## src/rtl/serial_operand_tx_pkg.sv

```systemverilog
// serial_add_pkg: shared state type, default sizes and counter sizing for serial_operand_tx.
package serial_add_pkg;
    typedef enum logic {S_IDLE, S_SHIFT} tx_state_e;
    localparam int DEF_WIDTH = 8;
    localparam int DEF_CNT_W = 16;
    function automatic int cnt_bits(input int width);
        return $clog2(width);
    endfunction
endpackage

```

## src/rtl/serial_operand_tx_piso_shift.sv

```systemverilog
// piso_shift: two-lane parallel-in/serial-out shift register, LSB exposed on o_a/o_b.
module piso_shift
    import serial_add_pkg::*;
#(
    parameter int WIDTH = DEF_WIDTH
) (
    input  logic             clk,
    input  logic             rst_n,
    input  logic             i_load,
    input  logic             i_shift,
    input  logic [WIDTH-1:0] i_a,
    input  logic [WIDTH-1:0] i_b,
    output logic             o_a,
    output logic             o_b
);
    logic [WIDTH-1:0] r_a, r_b;
    always_ff @(posedge clk or negedge rst_n) begin
        if (!rst_n) begin
            r_a <= '0;
            r_b <= '0;
        end else if (i_load) begin
            r_a <= i_a;
            r_b <= i_b;
        end else if (i_shift) begin
            r_a <= r_a >> 1;
            r_b <= r_b >> 1;
        end
    end
    assign o_a = r_a[0];
    assign o_b = r_b[0];
endmodule

```

## src/rtl/serial_operand_tx.sv

```systemverilog
// serial_operand_tx: shifts accepted operand pairs out LSB-first on in1/in2 framed by en_i.
// Define SERIAL_TX_BACK2BACK_EN to accept the next pair on the last bit cycle (gapless frames).
module serial_operand_tx
    import serial_add_pkg::*;
#(
    parameter int WIDTH = DEF_WIDTH,
    parameter int CNT_W = DEF_CNT_W
) (
    input  logic             clk,
    input  logic             rst_n,
    input  logic             op_valid,
    output logic             op_ready,
    input  logic [WIDTH-1:0] op_a,
    input  logic [WIDTH-1:0] op_b,
    output logic             en_i,
    output logic             in1,
    output logic             in2,
    output logic             busy,
    output logic             frame_done,
    output logic [CNT_W-1:0] frames_sent
);
    localparam int CW = cnt_bits(WIDTH);
    tx_state_e r_state, w_state_nx;
    logic [CW-1:0] r_cnt;
    logic w_hs, w_last, w_sa, w_sb;
    assign w_last = (r_state == S_SHIFT) && (r_cnt == '0);
`ifdef SERIAL_TX_BACK2BACK_EN
    assign op_ready = (r_state == S_IDLE) || w_last;
`else
    assign op_ready = (r_state == S_IDLE);
`endif
    assign w_hs = op_valid && op_ready;
    always_comb begin
        w_state_nx = r_state;
        w_state_nx = w_hs ? S_SHIFT : (w_last ? S_IDLE : r_state);
    end
    always_ff @(posedge clk or negedge rst_n) begin
        if (!rst_n) r_state <= S_IDLE;
        else        r_state <= w_state_nx;
    end
    // bit 0 goes straight to the wire, so the shifter only holds the remaining bits
    piso_shift #(.WIDTH(WIDTH)) u_piso (
        .clk     (clk),
        .rst_n   (rst_n),
        .i_load  (w_hs),
        .i_shift ((r_state == S_SHIFT) && !w_last),
        .i_a     (op_a >> 1),
        .i_b     (op_b >> 1),
        .o_a     (w_sa),
        .o_b     (w_sb)
    );
    always_ff @(posedge clk or negedge rst_n) begin
        if (!rst_n) begin
            en_i        <= 1'b0;
            in1         <= 1'b0;
            in2         <= 1'b0;
            busy        <= 1'b0;
            frame_done  <= 1'b0;
            frames_sent <= '0;
            r_cnt       <= '0;
        end else begin
            frame_done  <= w_last;
            frames_sent <= frames_sent + CNT_W'(w_last);
            busy        <= (w_state_nx == S_SHIFT);
            if (w_hs) begin
                en_i  <= 1'b1;
                in1   <= op_a[0];
                in2   <= op_b[0];
                r_cnt <= CW'(WIDTH - 1);
            end else if (w_last) begin
                en_i <= 1'b0;
                in1  <= 1'b0;
                in2  <= 1'b0;
            end else if (r_state == S_SHIFT) begin
                in1   <= w_sa;
                in2   <= w_sb;
                r_cnt <= r_cnt - CW'(1);
            end
        end
    end
endmodule

```

## config.mk

```make
export PLATFORM = ihp-sg13g2
export DESIGN_NAME = serial_operand_tx
export DESIGN_NICKNAME = d
export VERILOG_FILES = /design/src/rtl/serial_operand_tx_pkg.sv /design/src/rtl/serial_operand_tx_piso_shift.sv /design/src/rtl/serial_operand_tx.sv
export SDC_FILE = /design/constraint.sdc
export NUM_CORES = 1
export LEC_CHECK = 0
export ABC_AREA = 1
export BUFFER_PORTS_ARGS = -buffer_cell sg13g2_buf_1
export CAP_MARGIN = 20
export CORE_MARGIN = 25
export CORE_UTILIZATION = 49
export DETAILED_ROUTE_END_ITERATION = 7
export PLACE_DENSITY = 0.77
export SYNTH_ARGS = -nofsm -noshare
export SYNTH_HDL_FRONTEND = slang
export SYNTH_HIERARCHICAL = 1
export SYNTH_SLANG_ARGS = --single-unit
```

## constraint.sdc

```tcl
create_clock -name clk -period 1.51 [get_ports clk]
set_input_delay 0.151 -clock clk [delete_from_list [all_inputs] [get_ports clk]]
set_output_delay 0.151 -clock clk [all_outputs]
set_load 0.005 [all_outputs]
```

== Yosys cells after proc, flatten, opt, wreduce, memory -nomap -nowiden ==
Cells that the tools add are included.
Storage, ports and cells
  word-level logic and storage cells: 37
  output and inout port bits: 22
  bits of input ports: 19
  register bits: 39
Cells by class
  reduce and logical (&&, ||, !) cells: 10
  mux-type cells: 15
  equal/unequal tests: 1
  add/sub/neg operators: 2
  bitwise gates (word level): 1
Operator list (count)
  8-bit 2-to-1 mux: 4
  16-bit by 1-bit adder with 16-bit output: 1
  3-bit 2-to-1 mux: 3
  1-bit 2-to-1 mux: 8
  2-bit nonzero test: 3
  1-bit logical AND: 3
  3-bit zero test: 1
  3-bit nonzero test: 1
  3-bit by 1-bit subtractor with 3-bit output (second input constant): 1
  2-bit != test (second input constant): 1
  2-bit AND reduction: 1
  1-bit zero test: 1
  1-bit NOT: 1

== Longest topological paths before layout ==
Gate-level depths: netlist (run 1).
  depth in word-level cells: 6
  depth in mapped cells: 10
  mapped depth without buffers: 10

== Hierarchy ==
Netlist (run 1), hierarchy kept.
Modules (own cells, without submodules)
  serial_operand_tx: seq. area each 1126.7 µm², cells an instance 93, instances 1, area each 1774.4 µm²
  piso_shift: seq. area each 783.8 µm², cells an instance 87, instances 1, area each 1393.5 µm²

== Worst setup path after synthesis (run 1) ==
Ideal clock, no wire load.
  kind: flip-flop to flip-flop
  start point: register r_cnt[0]
  end point: register frames_sent[14]
  period minus slack after synthesis: 1.641 ns
  data arrival time: 1.523 ns
  setup slack: -0.131 ns
  cell stages (with the launch flop): 10
  path buffers: 0
  required time: 1.392 ns
  cells stage by stage: dfrbpq_1 > nor2_2 > nand4_1 > nor3_2 > nand4_1 > nor3_2 > nand4_1 > nor3_2 > nand3_1 > nor2b_1
Between the ends
  longest elaborated chain between the ends: 3
Ends and longest elaborated chain
  start: declaration: RTL line serial_operand_tx.sv:24  | logic [CW-1:0] r_cnt;
  start signal: assignment: RTL line serial_operand_tx.sv:69  | r_cnt <= CW'(WIDTH - 1);
  start signal: assignment: RTL line serial_operand_tx.sv:77  | r_cnt <= r_cnt - CW'(1);
  3-bit zero test: RTL line serial_operand_tx.sv:26  | assign w_last = (r_state == S_SHIFT) && (r_cnt == '0);
  1-bit logical AND: RTL line serial_operand_tx.sv:26
  16-bit by 1-bit adder with 16-bit output: RTL line serial_operand_tx.sv:63  | frames_sent <= frames_sent + CNT_W'(w_last);
  end signal: assignment: RTL line serial_operand_tx.sv:63
  end: declaration: RTL line serial_operand_tx.sv:20  | output logic [CNT_W-1:0] frames_sent
Every way passes these cells.
A chain may end at the register's enable or synchronous reset.

== Worst setup path after layout (run 1) ==
  start point: register r_cnt[0]
  end point: register frames_sent[15]
The elaborated chain is that of the path after synthesis.

==> results.txt, run 1 <==
----------------------------------------------------
[Final layout]
  Count of inserted antenna diode cells ... 0
  Total non-filler cell area in the finished layout ... 3760 sq um
  Share of cells above drive strength 1 ... between 8 and 9%
  Area of the multi-input gates ... roughly 1100 sq um
  Count of fill cells added during filler insertion ... 313
  Highest-count cells in the layout ignoring fill and taps ... sg13g2_buf_1, sg13g2_nand2_1, sg13g2_dfrbpq_1, sg13g2_nand3_1, sg13g2_inv_1
  Synth-to-Final Area Change ... 18.7%
  Layout Nets ... ~270
  Sequential cell area ... roughly 1900 sq um
  Most common cell after layout, fill and taps aside ... sg13g2_buf_1

[Logic synthesis]
  Number of warning messages in the yosys log ... 4
  Total standard cell area after synthesis ... approximately 3200 sq um
  Portion of the post-synthesis area used by sequential elements ... 60.3%
  Synthesized area divided by synthesized cell count ... 17.6 sq um
  Synthesized netlist cell count ... 180
  Fraction of post-synthesis cell area in the top cell type by area ... approximately three fifths
  Cell accounting for the most synthesized area ... sg13g2_dfrbpq_1
  Synthesized flop and latch total ... 39
  Yosys cell types ... 23
  Top post-synthesis cells by area ... sg13g2_dfrbpq_1, sg13g2_nand2_1, sg13g2_nand3_1, sg13g2_o21ai_1, sg13g2_inv_1

[CTS]
  Skew-Pair Late Insertion Delay ... around 0.22 ns
  CTS max path bufs ... 2
  Clock root buffer master ... sg13g2_buf_4
  CTS Sinks ... 39
  Cts bufs inserted ... 9
  Clock tree from TritonCTS ... done
  Post-CTS clock slew at the launch and capture registers of the worst setup and hold paths ... approximately 0.040 ns
  Deepest level of the CTS H-tree ... 3

[Placed design]
  Buffers added on ports ... 40
  Detailed-placement wirelength estimate ... between 4000 and 5000 um
  Worst setup slack before clock tree synthesis ... 0.0650 ns
  RD Place Congestion ... 0.496
  Cell area after placement ... between 3000 and 4000 sq um

[Pwr]
  Overall Power ... roughly 0.0031 W
  Highest ir drop seen on vdd ... roughly 4.3 mV
  Leakage power of the design ... 159 nW
  Power per cell area ... between 800 and 900 nW/um^2

[Timing]
  Final Hold Slack ... ~0.12 ns
  Fin. max-slew vios ... 0
  Fin Setup TNS ... 0 ns
  Period Utilization, post-route ... between 90% and 100%
  Max-slew headroom at the worst pin ... about nine tenths
  Final worst slack ... 0.0274 ns
  Max Fclk ... slightly below 700 MHz
  Clock period minus final worst setup slack ... between 1 and 1.5 ns
  Number of setup violations in the final report ... 0
  Final hold violations ... 0
  Skew final ... about 0.0050 ns
  Worst-Margin Slew ... 0.240 ns
  Number of max-fanout violations in the final report ... 0
  Setup repair after global routing missed its margin ... yes

[Global routing]
  Pin count of the biggest net entering global routing ... 9
  Vias in the first global route ... ~1,400
  Number of antenna violations at the first check in global routing ... 0
  Overflow left after global routing ... 0
  All-Layer GR Usage ... under 10%
  Wire length of the first global-routing pass ... about 8400 um

[Drt]
  Average wire per standard cell ... 21.2 um
  Sum of Metal3 wire segment lengths after detailed routing ... between 2000 and 3000 um
  Final ANT Viol Nets ... 0
  Via count ... roughly 1,300
  DR pass1 iterations ... 4
  Final routed wirelength across all metal layers ... 5440 um
  Via-to-Cell Ratio ... 5.20
  Drt drc ... 0
  Metal2 wire length ... 2820 um
  Routed length on Metal4 ... between 90 and 100 um
  Number of DRC markers in iteration 0 ... slightly above 70

[Min path]
  Min-delay worst type ... primary input to flop

[Worst setup path]
  Data required time at the worst endpoint ... ~1.6 ns
  Cell family with most CP delay ... simple AND/OR/NAND/NOR gates
  Largest fanout of any net on the critical path ... 5
  CP max-delay cell ... sg13g2_dfrbpq_2
  Chain of cells forming the critical path ... nor2_2 -> nand4_1 -> nor3_2 -> nand4_1 -> nor3_2 -> nand4_1 -> nor3_2 -> buf_1 -> nand4_1 -> nand2_1
  Bufs and invs on worst path ... 1
  Reg2reg setup slack ... 0.03 ns
  Classification of the worst setup path ... flop to flop
  Critical Path AT ... roughly 1.6 ns
  Cell seen most often among critical-path stages ... sg13g2_nand4_1
  Crit path largest cell delay ... 0.20 ns
  Type of origin of the critical path ... flop
  Sort of element at the end of the critical path ... flop

[Run]
  Max-capacitance violation count ... 0

[Die]
  # Taps ... 0
  Rows ... 20
  Starting utilization of the core area ... between 50% and 60%
  DIE WIDTH ... 130 um
  I/O Pins ... 41
  Overall die height ... roughly 130 um
  Die ar. ... approximately 17,000 sq um
  Core Region ... 6020 sq um

[Status]
  Run status ... complete, no violations

----------------------------------------------------
==> sequential cells by signal, indices dropped and copies added, names as in the netlist <==
name,cells
r_cnt,3
u_piso/r_b,8
in1,1
en_i,1
frames_sent,16
in2,1
u_piso/r_a,8
frame_done,1
==> layer usage <==
metal	vias up	global-route usage, %	share of wire, %
Metal5	-	0	0
Metal4	0	0	1.7
Metal3	13	7.77	47
Metal2	560	10.6	52
Metal1	764	-	-
==> per-stage QoR <==
| step | cells | util (%) |
|---|---|---|
| floorplan | 181 | - |
| global placement | 235 | 58.7 |
| finish | 257 | 62.4 |
| CTS | 250 | 61.6 |
| detailed placement | 235 | 58.7 |
| global route | 257 | 62.4 |
==> final cells by class <==
type,count,share of cell area [%]
Clock buffer,14,4.44
Timing Repair Buffer,67,12.9
Inverter,18,2.70
Sequential cell,39,50.9
Multi-Input combinational cell,116,28.5
Clock inverter,1,0.145
Tie cell,2,0.386
==> worst min-delay path: stages <==
cell and delay [ns]:
sg13g2_buf_1 0.05, sg13g2_nand2_1 0.03, sg13g2_nand3_1 0.07
==> worst paths after layout <==
| check | from | to | cells past startpoint |
|---|---|---|---|
| worst max-delay path | r_cnt[0] | frames_sent[15] | 10 |
| worst min-delay path | op_b[3] | u_piso/r_b[2] | 3 |
| worst max register to register | r_cnt[0] | frames_sent[15] | 10 |
| worst min register to register | frames_sent[6] | frames_sent[6] | 1 |
| max in group asynchronous | rst_n | frames_sent[3] | 3 |
| min in group asynchronous | rst_n | u_piso/r_b[6] | 1 |
==> cell families after synthesis <==
kind of cell,Yosys count,synth area share [%]
and+or+nand+nor,91,24.7
DFF,39,60.3
buffers and inverters,24,5.67
AOI/OAI and AO/OA,15,4.52
xor gates and xnor gates,10,4.58
other,1,0.229
==> repair_timing <==
item                                    in CTS  in global routing
resized for setup                            0                  1
endpoints found under the setup margin       0                  2
hold buffers                                 0                  0
setup buffers                                0                  7
==> cell usage after synthesis (all sizes together) <==
cell,n
nand4,4
xor2,5
dfrbpq,39
tielo,1
nand2,42
a22oi,2
nor2,6
nor3,4
buf,6
a21o,1
o21ai,10
nand2b,1
nor2b,6
a21oi,2
xnor2,5
inv,18
nand3,28
==> report_power, final <==
part / internal, W / total (W) / switching (W)
sequential: 0.00185 / 0.00197 / 0.000122
clock: 0.000257 / 0.000484 / 0.000227
combinational: 0.000261 / 0.000641 / 0.000380
total: 0.00237 / 0.00310 / 0.000728
Power figures use the tool's default switching activity.
==> inputs of run 2 (changes only) <==
Settings changed: SETUP_SLACK_MARGIN set to 0.2, SLEW_MARGIN set to 20.
==> run 2 against run 1 <==
Register-to-register slack better by 0.04 ns. Utilization up 3.4 points. Via count rose by 5.8%. Global-route usage rose by 0.17 points. Maximum frequency increased by 2.6%. Clock-buffer cell count unchanged. Sequential share of layout area shrank 2.6 points. Critical path type unchanged. Largest cell class unchanged. Largest power group unchanged. Highest routed layer unchanged.
==> results.txt, run 2 (same netlist as run 1, synthesis figures left out) <==
----------------------------------------------------
[Status]
  Run status ... complete, no violations

[Timing]
  Period Utilization, post-route ... between 90 and 100%
  Max-slew headroom at the worst pin ... between 80 and 90%
  Clock period minus final worst setup slack ... about 1.4 ns
  Final Hold Slack ... 0.114 ns
  Fin. max-slew vios ... 0
  Max Fclk ... 692 MHz
  Number of max-fanout violations in the final report ... 0
  Setup repair after global routing missed its margin ... yes
  Final hold violations ... 0
  Number of setup violations in the final report ... 0
  Fin Setup TNS ... 0 ns
  Skew final ... between 0.007 and 0.008 ns
  Worst-Margin Slew ... between 0.3 and 0.4 ns

[Min path]
  Hold-critical path endpoint ... u_piso/r_a[4]
  Min-delay worst type ... primary input to flop
  Critical hold path startpoint ... op_a[5]
  WHS Path Cells ... 3

[Drt]
  Via count ... approximately 1,400
  Drt drc ... 0
  Via-to-Cell Ratio ... 5.34
  Number of DRC markers in iteration 0 ... between 40 and 50
  Average wire per standard cell ... 22.6 um
  Final routed wirelength across all metal layers ... between 5000 and 6000 um
  Final ANT Viol Nets ... 0
  DR pass1 iterations ... 4

[Global routing]
  Vias in the first global route ... between 1,000 and 1,500
  Number of antenna violations at the first check in global routing ... 0
  Overflow left after global routing ... 0
  All-Layer GR Usage ... approximately 4.7%
  Wire length of the first global-routing pass ... 8890 um
  Pin count of the biggest net entering global routing ... 9

[CTS]
  Deepest level of the CTS H-tree ... 3
  CTS max path bufs ... 2
  CTS Sinks ... 39
  Clock tree from TritonCTS ... done
  Cts bufs inserted ... 9
  Hold-fix buffer count after cts ... 0
  Skew-Pair Late Insertion Delay ... between 0.2 and 0.25 ns
  Clock root buffer master ... sg13g2_buf_4
  Post-CTS clock slew at the launch and capture registers of the worst setup and hold paths ... 0.05 ns

[Final layout]
  Count of fill cells added during filler insertion ... 288
  Largest registers ranked by flip-flop count ... frames_sent (16), u_piso/r_a (8), u_piso/r_b (8)
  Flip-flop count of the largest register, all copies and words added ... 16
  Sequential cell area ... around 1900 sq um
  Top register by number of flip-flops ... frames_sent
  Share of cells above drive strength 1 ... about a fifth
  Count of inserted antenna diode cells ... 0
  Area of the multi-input gates ... between 1000 and 1500 sq um
  Count of placed standard cells in the final layout, fillers left out ... around 270
  Synth-to-Final Area Change ... 25.3%
  Total non-filler cell area in the finished layout ... roughly 4000 sq um
  Layout Nets ... 280
  Highest-count cells in the layout ignoring fill and taps ... sg13g2_buf_1, sg13g2_dfrbpq_1, sg13g2_nand3_1, sg13g2_nand2_1, sg13g2_nand2_2
  Most common cell after layout, fill and taps aside ... sg13g2_buf_1

[Pwr]
  Power per cell area ... about 850 nW/um^2
  Highest ir drop seen on vdd ... 8.29 mV
  Leakage power of the design ... between 150 and 200 nW
  Overall Power ... ~0.0034 W

[Die]
  DIE WIDTH ... approximately 130 um
  Rows ... 20
  Starting utilization of the core area ... 52.6%
  Die ar. ... 17,000 sq um
  Core Region ... approximately 6000 sq um
  I/O Pins ... 41
  Overall die height ... between 100 and 150 um
  # Taps ... 0

[Worst setup path]
  Data required time at the worst endpoint ... 1.61 ns
  Sort of element at the end of the critical path ... flop
  Critical Path Start ... r_cnt[0]
  Critical R2R Capture ... u_piso/r_b[7]
  Largest fanout of any net on the critical path ... 8
  Critical Path AT ... roughly 1.5 ns
  Type of origin of the critical path ... flop
  Depth of the worst register-to-register path ... 16
  Reg2reg setup slack ... approximately 0.066 ns
  Worst R2R Start ... r_cnt[0]
  Classification of the worst setup path ... flop to flop

[Placed design]
  Cell area after placement ... between 3000 and 4000 sq um
  Detailed-placement wirelength estimate ... 4300 um
  Buffers added on ports ... 40
  RD Place Congestion ... 0.494
  Cell count after placement ... 233

[Run]
  Max-capacitance violation count ... 0

----------------------------------------------------
run 2: cell count changes in the layout (fill, tap and decap cells not counted), sizes merged:
cell  delta
buf      +8
run 2: timing repair:
item	CTS	global route
gates cloned	0	0
gates resized for setup	2	39
pin swaps	2	3
setup buffers	14	3
setup endpoints to repair	4	27
run 2: final cells by class:
cell class,count,area share [%]
Clock buffer,14,4.21
Sequential cell,39,48.3
Timing Repair Buffer,75,15.5
Clock inverter,1,0.137
Multi-Input combinational cell,116,28.7
Tie cell,2,0.366
Inverter,18,2.74
run 2: worst max-delay path, cell delays in order, from the launching register on:
cell	delay, ns
sg13g2_dfrbpq_2	0.19
sg13g2_nor2_2	0.07
sg13g2_buf_1	0.09
sg13g2_buf_1	0.07
sg13g2_buf_1	0.07
sg13g2_buf_2	0.07
sg13g2_buf_2	0.08
sg13g2_buf_2	0.07
sg13g2_buf_2	0.07
sg13g2_buf_2	0.07
sg13g2_nand2_2	0.06
sg13g2_nand2_2	0.07
sg13g2_inv_4	0.05
sg13g2_nor2_2	0.09
sg13g2_buf_8	0.12
sg13g2_nand2_2	0.04
sg13g2_o21ai_1	0.04
run 2: per-layer routing:
layer	share of wire [%]	vias to the layer above	wire length [um]	track usage, %
Metal1	-	782	-	-
Metal2	54	603	3250	11.7
Metal3	42	30	2540	7.55
Metal4	3.5	0	207	0
Metal5	0	-	0	0
run 2: worst max path at each step:
| stage | to | slack [ns] | depth (start not counted) |
|---|---|---|---|
| 2_1_floorplan | frames_sent[14] | -0.12 | 9 |
| 3_3_place_gp | frames_sent[15] | 0.11 | 10 |
| 3_5_place_dp | frames_sent[15] | 0.05 | 10 |
| 4_1_cts | frames_sent[15] | 0.09 | 10 |
| 5_1_grt | frames_sent[14] | -0.06 | 9 |
| 6_report | u_piso/r_b[7] | 0.07 | 16 |
run 2: metrics by stage:
stage	setup WS (ns)	utilization (%)
3_5_place_dp	0.0511	58.6
4_1_cts	0.0878	63.2
2_1_floorplan	-0.122	-
3_3_place_gp	0.108	58.6
5_1_grt	-0.0615	65.9
6_report	0.0656	65.9
run 2: power by group:
group	switching [W]	total (W)	internal (W)
combinational	0.000474	0.000880	0.000406
sequential	0.000140	0.00199	0.00185
clock	0.000236	0.000494	0.000257
total	0.000850	0.00337	0.00252
==> inputs of run 3 (changes only) <==
Settings changed: CORE_UTILIZATION 49 to 50, CTS_BUF_LIST set to sg13g2_buf_8, GPL_ROUTABILITY_DRIVEN set to 0, PLACE_DENSITY 0.77 to 0.79.
==> run 3 against run 2 <==
Maximum frequency rose by 0.47%. Die area shrank 1.2%. Setup slack improved by 0.0067 ns. Non-clock buffer count fell by 1. Clock skew is 0.0041 ns lower. Sequential cell count unchanged. Cell count fell by 0.38%. Sequential share of layout area increased by 0.95 points. Clock-buffer cell count decreased by 5. Largest cell class unchanged.
==> results.txt, run 3 (same netlist as run 1, synthesis figures left out) <==
----------------------------------------------------
[Status]
  Run status ... complete, no violations

[Placed design]
  Detailed-placement wirelength estimate ... 4350 um
  Buffers added on ports ... 40
  Cell area after placement ... 3520 sq um

[Pwr]
  Highest ir drop seen on vdd ... about 8.8 mV
  Power per cell area ... around 860 nW/um^2
  Leakage power of the design ... about 150 nW

[Final layout]
  Sequential cell area ... approximately 1900 sq um
  Share of cells above drive strength 1 ... ~8.7%
  Layout Nets ... between 200 and 300
  Synth-to-Final Area Change ... 22.7%
  Count of fill cells added during filler insertion ... about 300
  Highest-count cells in the layout ignoring fill and taps ... sg13g2_buf_1, sg13g2_nand2_1, sg13g2_dfrbpq_1, sg13g2_nand3_1, sg13g2_inv_1
  Area of the multi-input gates ... approximately 1100 sq um
  Most common cell after layout, fill and taps aside ... sg13g2_buf_1
  Largest registers ranked by flip-flop count ... frames_sent (16), u_piso/r_a (8), u_piso/r_b (8)
  Count of inserted antenna diode cells ... 0
  End-of-flow core utilization ... roughly 65%
  Flip-flop count of the largest register, all copies and words added ... 16
  Total non-filler cell area in the finished layout ... between 3000 and 4000 sq um
  Top register by number of flip-flops ... frames_sent

[Drt]
  Number of DRC markers in iteration 0 ... 106
  Drt drc ... 0
  Via count ... approximately 1,400
  Final ANT Viol Nets ... 0
  Average wire per standard cell ... about 21 um
  Via-to-Cell Ratio ... 5.27
  DR pass1 iterations ... 4
  Final routed wirelength across all metal layers ... 5620 um

[Timing]
  Clock period minus final worst setup slack ... 1.44 ns
  Final Hold Slack ... between 0.15 and 0.2 ns
  Period Utilization, post-route ... between 90 and 100%
  Worst-Margin Slew ... about 0.28 ns
  Max-slew headroom at the worst pin ... between 80% and 90%
  Skew final ... around 0.0033 ns
  Final hold violations ... 0
  Setup repair after global routing missed its margin ... yes
  Number of max-fanout violations in the final report ... 0
  Fin Setup TNS ... 0 ns
  Max Fclk ... 696 MHz
  Fin. max-slew vios ... 0
  Number of setup violations in the final report ... 0

[CTS]
  Clock tree from TritonCTS ... done
  Cts bufs inserted ... 9
  Clock root buffer master ... sg13g2_buf_8
  Post-CTS clock slew at the launch and capture registers of the worst setup and hold paths ... 0.03 ns
  CTS max path bufs ... 2
  CTS Sinks ... 39
  Deepest level of the CTS H-tree ... 3
  Skew-Pair Late Insertion Delay ... 0.17 ns
  Hold-fix buffer count after cts ... 0

[Min path]
  Critical hold path startpoint ... op_a[3]
  Hold-critical path endpoint ... u_piso/r_a[2]
  WHS Path Cells ... 3
  Min-delay worst type ... primary input to flop

[Global routing]
  Vias in the first global route ... around 1,500
  All-Layer GR Usage ... approximately 4.8%
  Overflow left after global routing ... 0
  Wire length of the first global-routing pass ... 9070 um
  Number of antenna violations at the first check in global routing ... 0
  Pin count of the biggest net entering global routing ... 9

[Die]
  Overall die height ... 130 um
  DIE WIDTH ... roughly 130 um
  # Taps ... 0
  Die ar. ... 16,800 sq um
  Rows ... 20
  I/O Pins ... 41
  Core Region ... slightly below 6000 sq um
  Starting utilization of the core area ... 53.2%

[Run]
  Max-capacitance violation count ... 0

[Worst setup path]
  Reg2reg setup slack ... 0.07 ns
  Critical Path AT ... ~1.5 ns
  Data required time at the worst endpoint ... 1.55 ns
  Sort of element at the end of the critical path ... flop
  Critical Path Start ... r_cnt[0]
  Worst R2R Start ... r_cnt[0]
  Classification of the worst setup path ... flop to flop
  Type of origin of the critical path ... flop
  Largest fanout of any net on the critical path ... 2
  Depth of the worst register-to-register path ... 14
  Critical R2R Capture ... frames_sent[2]

----------------------------------------------------
run 3: changes by cell type in the layout (fill, tap and decap cells not counted), sizes merged:
| cell | delta |
|---|---|
| buf | -6 |
| inv | +5 |
run 3: repair_timing:
action                                  CTS  global route
pin swaps                                 1             1
endpoints found under the setup margin    4             9
setup buffers                            13             3
resized for setup                         1             1
run 3: worst max-delay path by stage:
| stage | cells after the start | slack [ns] | to |
|---|---|---|---|
| after floorplan | 9 | -0.12 | frames_sent[14] |
| after global placement | 10 | 0.10 | frames_sent[15] |
| after detailed placement | 9 | 0.08 | frames_sent[14] |
| after CTS | 9 | 0.10 | frames_sent[14] |
| after global routing | 10 | -0.09 | frames_sent[15] |
| final | 14 | 0.07 | frames_sent[2] |
run 3: area by class of cell:
type | count | share of cell area [%]
inverter | 18 | 2.61
sequential | 39 | 49.3
tie | 2 | 0.373
timing repair buffer | 74 | 13.9
multi-input combinational | 116 | 27.5
clock inverter | 6 | 0.840
clock buffer | 9 | 5.46
run 3: critical path, cell delays in order, from the launching register on:
cell and delay [ns]:
sg13g2_dfrbpq_2 0.18, sg13g2_nor2_2 0.06, sg13g2_nand4_1 0.15, sg13g2_buf_1 0.11, sg13g2_buf_1 0.06, sg13g2_buf_1 0.06, sg13g2_buf_1 0.06, sg13g2_buf_1 0.06
sg13g2_buf_1 0.07, sg13g2_buf_1 0.07, sg13g2_buf_1 0.07, sg13g2_buf_1 0.06, sg13g2_buf_2 0.08, sg13g2_o21ai_1 0.11, sg13g2_nor2b_1 0.12
run 3: stage by stage:
| stage | worst slack, ns | total power, W | cells |
|---|---|---|---|
| floorplan | -0.122 | 0.00241 | 181 |
| finish | 0.0723 | 0.00336 | 264 |
| global placement | 0.104 | 0.00259 | 233 |
| global route | -0.0927 | 0.00354 | 264 |
| CTS | 0.102 | 0.00338 | 261 |
| detailed placement | 0.0751 | 0.00262 | 233 |
run 3: metal layers:
| layer | GRT usage (%) | wire, um |
|---|---|---|
| Metal5 | 0 | 0 |
| Metal4 | 0 | 61 |
| Metal3 | 7.83 | 2600 |
| Metal2 | 12.0 | 2960 |
run 3: power breakdown:
part | switching (W) | internal [W]
Sequential | 0.000119 | 0.00186
Combinational | 0.000398 | 0.000265
Clock | 0.000272 | 0.000449
Total | 0.000788 | 0.00257
